<file path="config.mk">
export PLATFORM = ihp-sg13g2
export DESIGN_NAME = gshare_bpred_p
export DESIGN_NICKNAME = d
export VERILOG_FILES = /design/src/rtl/gshare_bpred_p.sv
export SDC_FILE = /design/constraint.sdc
export NUM_CORES = 2
export LEC_CHECK = 0
export BUFFER_PORTS_ARGS = -buffer_cell sg13g2_buf_2
export CAP_MARGIN = 20
export CORE_MARGIN = 20
export CORE_UTILIZATION = 45
export CTS_CLUSTER_DIAMETER = 50
export DETAILED_ROUTE_END_ITERATION = 6
export PLACE_DENSITY = 0.64
export SYNTH_ARGS = -nofsm -noshare
export SYNTH_HDL_FRONTEND = slang
export SYNTH_SLANG_ARGS = --single-unit
</file>
<file path="constraint.sdc">
create_clock -name CLK -period 2.4 [get_ports CLK]
set_input_delay 0.48 -clock CLK [delete_from_list [all_inputs] [get_ports CLK]]
set_output_delay 0.48 -clock CLK [all_outputs]
set_load 0.03 [all_outputs]
</file>
<file path="src/rtl/gshare_bpred_p.sv">
// Gshare direction predictor with a tagged direct-mapped BTB for the fetch stage.
// Registered lookup, speculative global history with checkpoint-based repair.
module gshare_bpred_p #(
  parameter int HIST_LEN = 5,
  parameter int PHT_IDX  = 5,
  parameter int BTB_IDX  = 5,
  parameter int TAG_BITS = 24,
  parameter int PC_SHIFT = 3
) (
  input  logic                CLK,
  input  logic                reset,
  input  logic                pred_valid,
  input  logic [31:0]         pred_pc,
  output logic                pred_out_valid,
  output logic                pred_hit,
  output logic                pred_taken,
  output logic [31:0]         pred_target,
  output logic [HIST_LEN-1:0] pred_hist,
  input  logic                update_valid,
  input  logic [31:0]         update_eip,
  input  logic [31:0]         update_target,
  input  logic                update_taken,
  input  logic                update_mispred,
  input  logic [HIST_LEN-1:0] update_hist
);

  // Handshake: a lookup is accepted on every edge with pred_valid=1 (no
  // backpressure); its result is presented on the following cycle with
  // pred_out_valid=1 unless a mispredict resolved in the same cycle.

  localparam int PHT_N = 1 << PHT_IDX;
  localparam int BTB_N = 1 << BTB_IDX;

  logic [1:0]          pht        [PHT_N];
  logic [BTB_N-1:0]    btb_valid;
  logic [TAG_BITS-1:0] btb_tag    [BTB_N];
  logic [31:0]         btb_target [BTB_N];
  logic [HIST_LEN-1:0] ghr;
  logic [HIST_LEN-1:0] ghr_next;

  logic [PHT_IDX-1:0]  pidx;
  logic [PHT_IDX-1:0]  uidx;
  logic [BTB_IDX-1:0]  bidx;
  logic [BTB_IDX-1:0]  ubidx;
  logic [TAG_BITS-1:0] ptag;
  logic [TAG_BITS-1:0] utag;
  logic                lk_hit;
  logic                lk_taken;
  logic                squash;

  // Shift one outcome into a history value; degenerates to the bit itself for HIST_LEN=1.
  function automatic logic [HIST_LEN-1:0] shift_in(input logic [HIST_LEN-1:0] h,
                                                   input logic b);
    logic [HIST_LEN:0] t;
    t = {h, b};
    return t[HIST_LEN-1:0];
  endfunction

  assign pidx     = pred_pc[PC_SHIFT +: PHT_IDX] ^ PHT_IDX'(ghr);
  assign uidx     = update_eip[PC_SHIFT +: PHT_IDX] ^ PHT_IDX'(update_hist);
  assign bidx     = pred_pc[PC_SHIFT +: BTB_IDX];
  assign ubidx    = update_eip[PC_SHIFT +: BTB_IDX];
  assign ptag     = pred_pc[PC_SHIFT+BTB_IDX +: TAG_BITS];
  assign utag     = update_eip[PC_SHIFT+BTB_IDX +: TAG_BITS];
  assign lk_hit   = btb_valid[bidx] && (btb_tag[bidx] == ptag);
  assign lk_taken = pht[pidx][1];
  assign squash   = update_valid & update_mispred;

  // Recovery from the returned checkpoint wins over the speculative shift.
  always_comb begin
    ghr_next = ghr;
    if (squash) begin
      ghr_next = shift_in(update_hist, update_taken);
    end else if (pred_valid && lk_hit) begin
      ghr_next = shift_in(ghr, lk_taken);
    end
  end

  always_ff @(posedge CLK or negedge reset) begin
    if (!reset) begin
      for (int i = 0; i < PHT_N; i++) pht[i] <= 2'b01;
      for (int i = 0; i < BTB_N; i++) begin
        btb_tag[i]    <= '0;
        btb_target[i] <= '0;
      end
      btb_valid      <= '0;
      ghr            <= '0;
      pred_out_valid <= 1'b0;
      pred_hit       <= 1'b0;
      pred_taken     <= 1'b0;
      pred_target    <= '0;
      pred_hist      <= '0;
    end else begin
      ghr            <= ghr_next;
      pred_out_valid <= pred_valid & ~squash;
      // Lookup reads the arrays before this edge's update lands (read-before-write).
      if (pred_valid) begin
        pred_hit    <= lk_hit;
        pred_taken  <= lk_taken;
        pred_target <= btb_target[bidx];
        pred_hist   <= ghr;
      end
      if (update_valid) begin
        if (update_taken) begin
          if (pht[uidx] != 2'b11) pht[uidx] <= pht[uidx] + 2'd1;
          btb_valid[ubidx]  <= 1'b1;
          btb_tag[ubidx]    <= utag;
          btb_target[ubidx] <= update_target;
        end else begin
          if (pht[uidx] != 2'b00) pht[uidx] <= pht[uidx] - 2'd1;
        end
      end
    end
  end

endmodule
</file>
==> impl_metrics.tcl <==
set metrics [dict create \
    io_buffer_count 140 \
    yosysSeqAreaShare 0.581 \
    route.metal3.wl_um 172000 \
    grt.overflow.total 0 \
    syn_area_um2 163000 \
    arrival_ns 2.80 \
    finClkSkew_ns 0.0144 \
    wl_metal2_um 185000 \
    slowest_stage "nor4_2" \
    path_class "in2reg" \
    start_util 0.454 \
    ys_top_cells_by_area "dfrbpq_1 58%, mux2_1 21%, mux4_1 12%" \
    synth_top_cell_by_area "dfrbpq_1" \
    row_count 158 \
    cpMostUsedCell "buf_8" \
    rsz0062_at_grt "false" \
    synth_top_area_share 0.581 \
    grt_pass1_vias 58900 \
    cts_tree "done" \
    cts.sinks 1933 \
    cts.hold.buffers_added 0 \
    synth-xor-area-share 0.00365 \
    drive_gt1_frac 0.175 \
    slowest_delay_ns 0.30 \
    p_leak_nw 12100 \
    die_area_um2 412000 \
    cts_buffer_depth 4 \
    drtAntennaViolNets 0 \
    violations "max-fanout violations, negative setup slack" \
    wl_per_cell_um 49.5 \
    tightest_slew_ns 0.725 \
    die_w_um 642 \
    hold_viol_final 0 \
    cts_buffers 395 \
    syn_inst 5737 \
    powerDensity_nw_per_um2 508 \
    ys_warn_count 1 \
    critPathLaunchType "primary input" \
    gp_congestion 0.491 \
    timing.fmax_mhz 406 \
    grt_max_degree 17 \
    relSlewSlack 0.711 \
    die_height_um 642 \
    cts_resized 0 \
    synth_compound_area_frac 0.00882 \
    crit_fanout 7 \
    synthMuxAreaShare 0.339 \
    setup_tns_ns -0.162 \
    worstPathRequired_ns 2.74 \
    nets 7189 \
    num_vias 53100 \
    tapCellCount 0 \
    postCtsSetupRepairBufs 0 \
    fanout_violations 2 \
    areaGrowthSynthToFinish_pct 18.7 \
    synth.net_count 5844 \
    core_um2 359000 \
    layout_setup_ws_ns -0.0600 \
    fin_crit_sh 1.03 \
    ios 147 \
    synth-simple-area-share 0.0255 \
    htree_levels 6 \
    power_mw 98.2 \
    vdd_ir_drop_max_mv 11.0 \
    synth_commonest_cells "1,933 x dfrbpq_1, 1,926 x mux2_1, 531 x mux4_1, 445 x buf_1, 137 x buf_2" \
    dp_hpwl_um 262000 \
    highest_layer "Metal5" \
    path_cells "buf_2 > buf_8 > buf_8 > mux4_1 > a221oi_1 > nand2_1 > a21o_1 > a221oi_1 > nand4_1 > buf_1 > nor4_2 > buf_8 > a21oi_1 > a21o_1" \
    drv_cap 0 \
    synth_flop_cell "dfrbpq_1" \
    yosys_register_bits 1933 \
    first_pass_iters 5 \
    dr_wl_metal4_um 4380 \
    synth_cell_types 40 \
    utilization 0.538 \
    whs_ns 0.240 \
    clock-root-buffer "buf_16" \
    final.min_clock_period_ns 2.46 \
    end_kind "register" \
    drt_wl_total_um 361000 \
    setup_viol 5 \
    grt_usage 0.110 \
    synth.most_common_cell "dfrbpq_1" \
    synth_area_per_cell_um2 28.4 \
    clock_latency_ns 0.47 \
    drt_first_iter_violations 2514 \
    antenna_found_initial 8 \
    avgViaCountPerCell 7.28 \
    synth_comb_area_leader "multiplexers" \
    slew_viol_final 0 \
    status "complete, but fails checks" \
    drc 0 \
    hp-class "in2reg" \
    grt_pass1_wl_um 518000 \
    path_clk_slew_ns 0.02 \
]
## metrics by stage
| step | instance area [um^2] | instances | setup WS [ns] |
|---|---|---|---|
| 2_1_floorplan | 163000 | 5737 | 0.169 |
| 3_3_place_gp | 172000 | 6685 | -0.585 |
| 3_5_place_dp | 172000 | 6685 | -0.528 |
| 4_1_cts | 193000 | 7288 | 0.0678 |
| 5_1_grt | 193000 | 7288 | 0.00118 |
| 6_report | 193000 | 7290 | -0.0600 |
## per-layer routing
metal,track usage,vias to the layer above
Metal1,-,26200
Metal2,0.254,26300
Metal3,0.190,558
Metal4,0.000712,4
Metal5,0,-
## flip-flops by register name, summed over array words and instances (netlist names), 5 cells and up
signal / count
pred_hist: 5
btb_tag: 768
btb_target: 1024
pred_target: 32
pht: 64
btb_valid: 32
ghr: 5
## final cells by class
cell class	count	area, um^2
clock inverters	140	1020
flip-flops and latches	1933	94700
fillers	17300	166000
multi-input cells	3087	61400
clock buffers	463	20000
diodes	2	10.9
repair buffers	1618	16000
inverters	47	267
## cells by family after synthesis
family          count (synthesis)
mux                          2458
flops                        1933
buf+inv                       717
simple gates                  440
compound gates                148
xor+xnor                       41
## cell usage in the layout, fill, tap and decap left out, drive strengths merged, types with 39 or more instances in the layout
| cell type | count |
|---|---|
| and2 | 39 |
| dfrbpq | 1933 |
| a21oi | 80 |
| inv | 187 |
| mux2 | 1927 |
| nor3 | 48 |
| mux4 | 531 |
| buf | 2081 |
| nor2 | 110 |
| nand2 | 69 |
## worst paths after layout
| path | from | to | slack, ns | cells past startpoint |
|---|---|---|---|---|
| setup reg to reg | btb_tag[406]$_DFFE_PN0P_ | ghr[0]$_DFFE_PN0P_ | 0.17 | 11 |
| hold reg to reg | btb_valid[7]$_DFFE_PN0P_ | btb_valid[7]$_DFFE_PN0P_ | 0.28 | 1 |
| setup / recovery | pred_pc[3] | ghr[0]$_DFFE_PN0P_ | -0.06 | 14 |
| hold / removal | update_target[15] | btb_target[943]$_DFFE_PN0P_ | 0.24 | 2 |
| min in group asynchronous | reset | btb_target[193]$_DFFE_PN0P_ | 0.67 | 2 |
| max in group asynchronous | reset | btb_tag[293]$_DFFE_PN0P_ | 1.02 | 5 |
## worst max-delay path: cells and delay by family
kind	cells	cell delay, ns
multiplexers	1	0.22
buffers and inverters	5	0.64
AND/OR/NAND/NOR	3	0.65
AO/OA/AOI/OAI	5	0.81
## power by group
part           switching, mW  internal [mW]
clock                   11.9           27.0
sequential              1.66           49.7
combinational           3.09           4.82
Power figures use the tool's default switching activity.
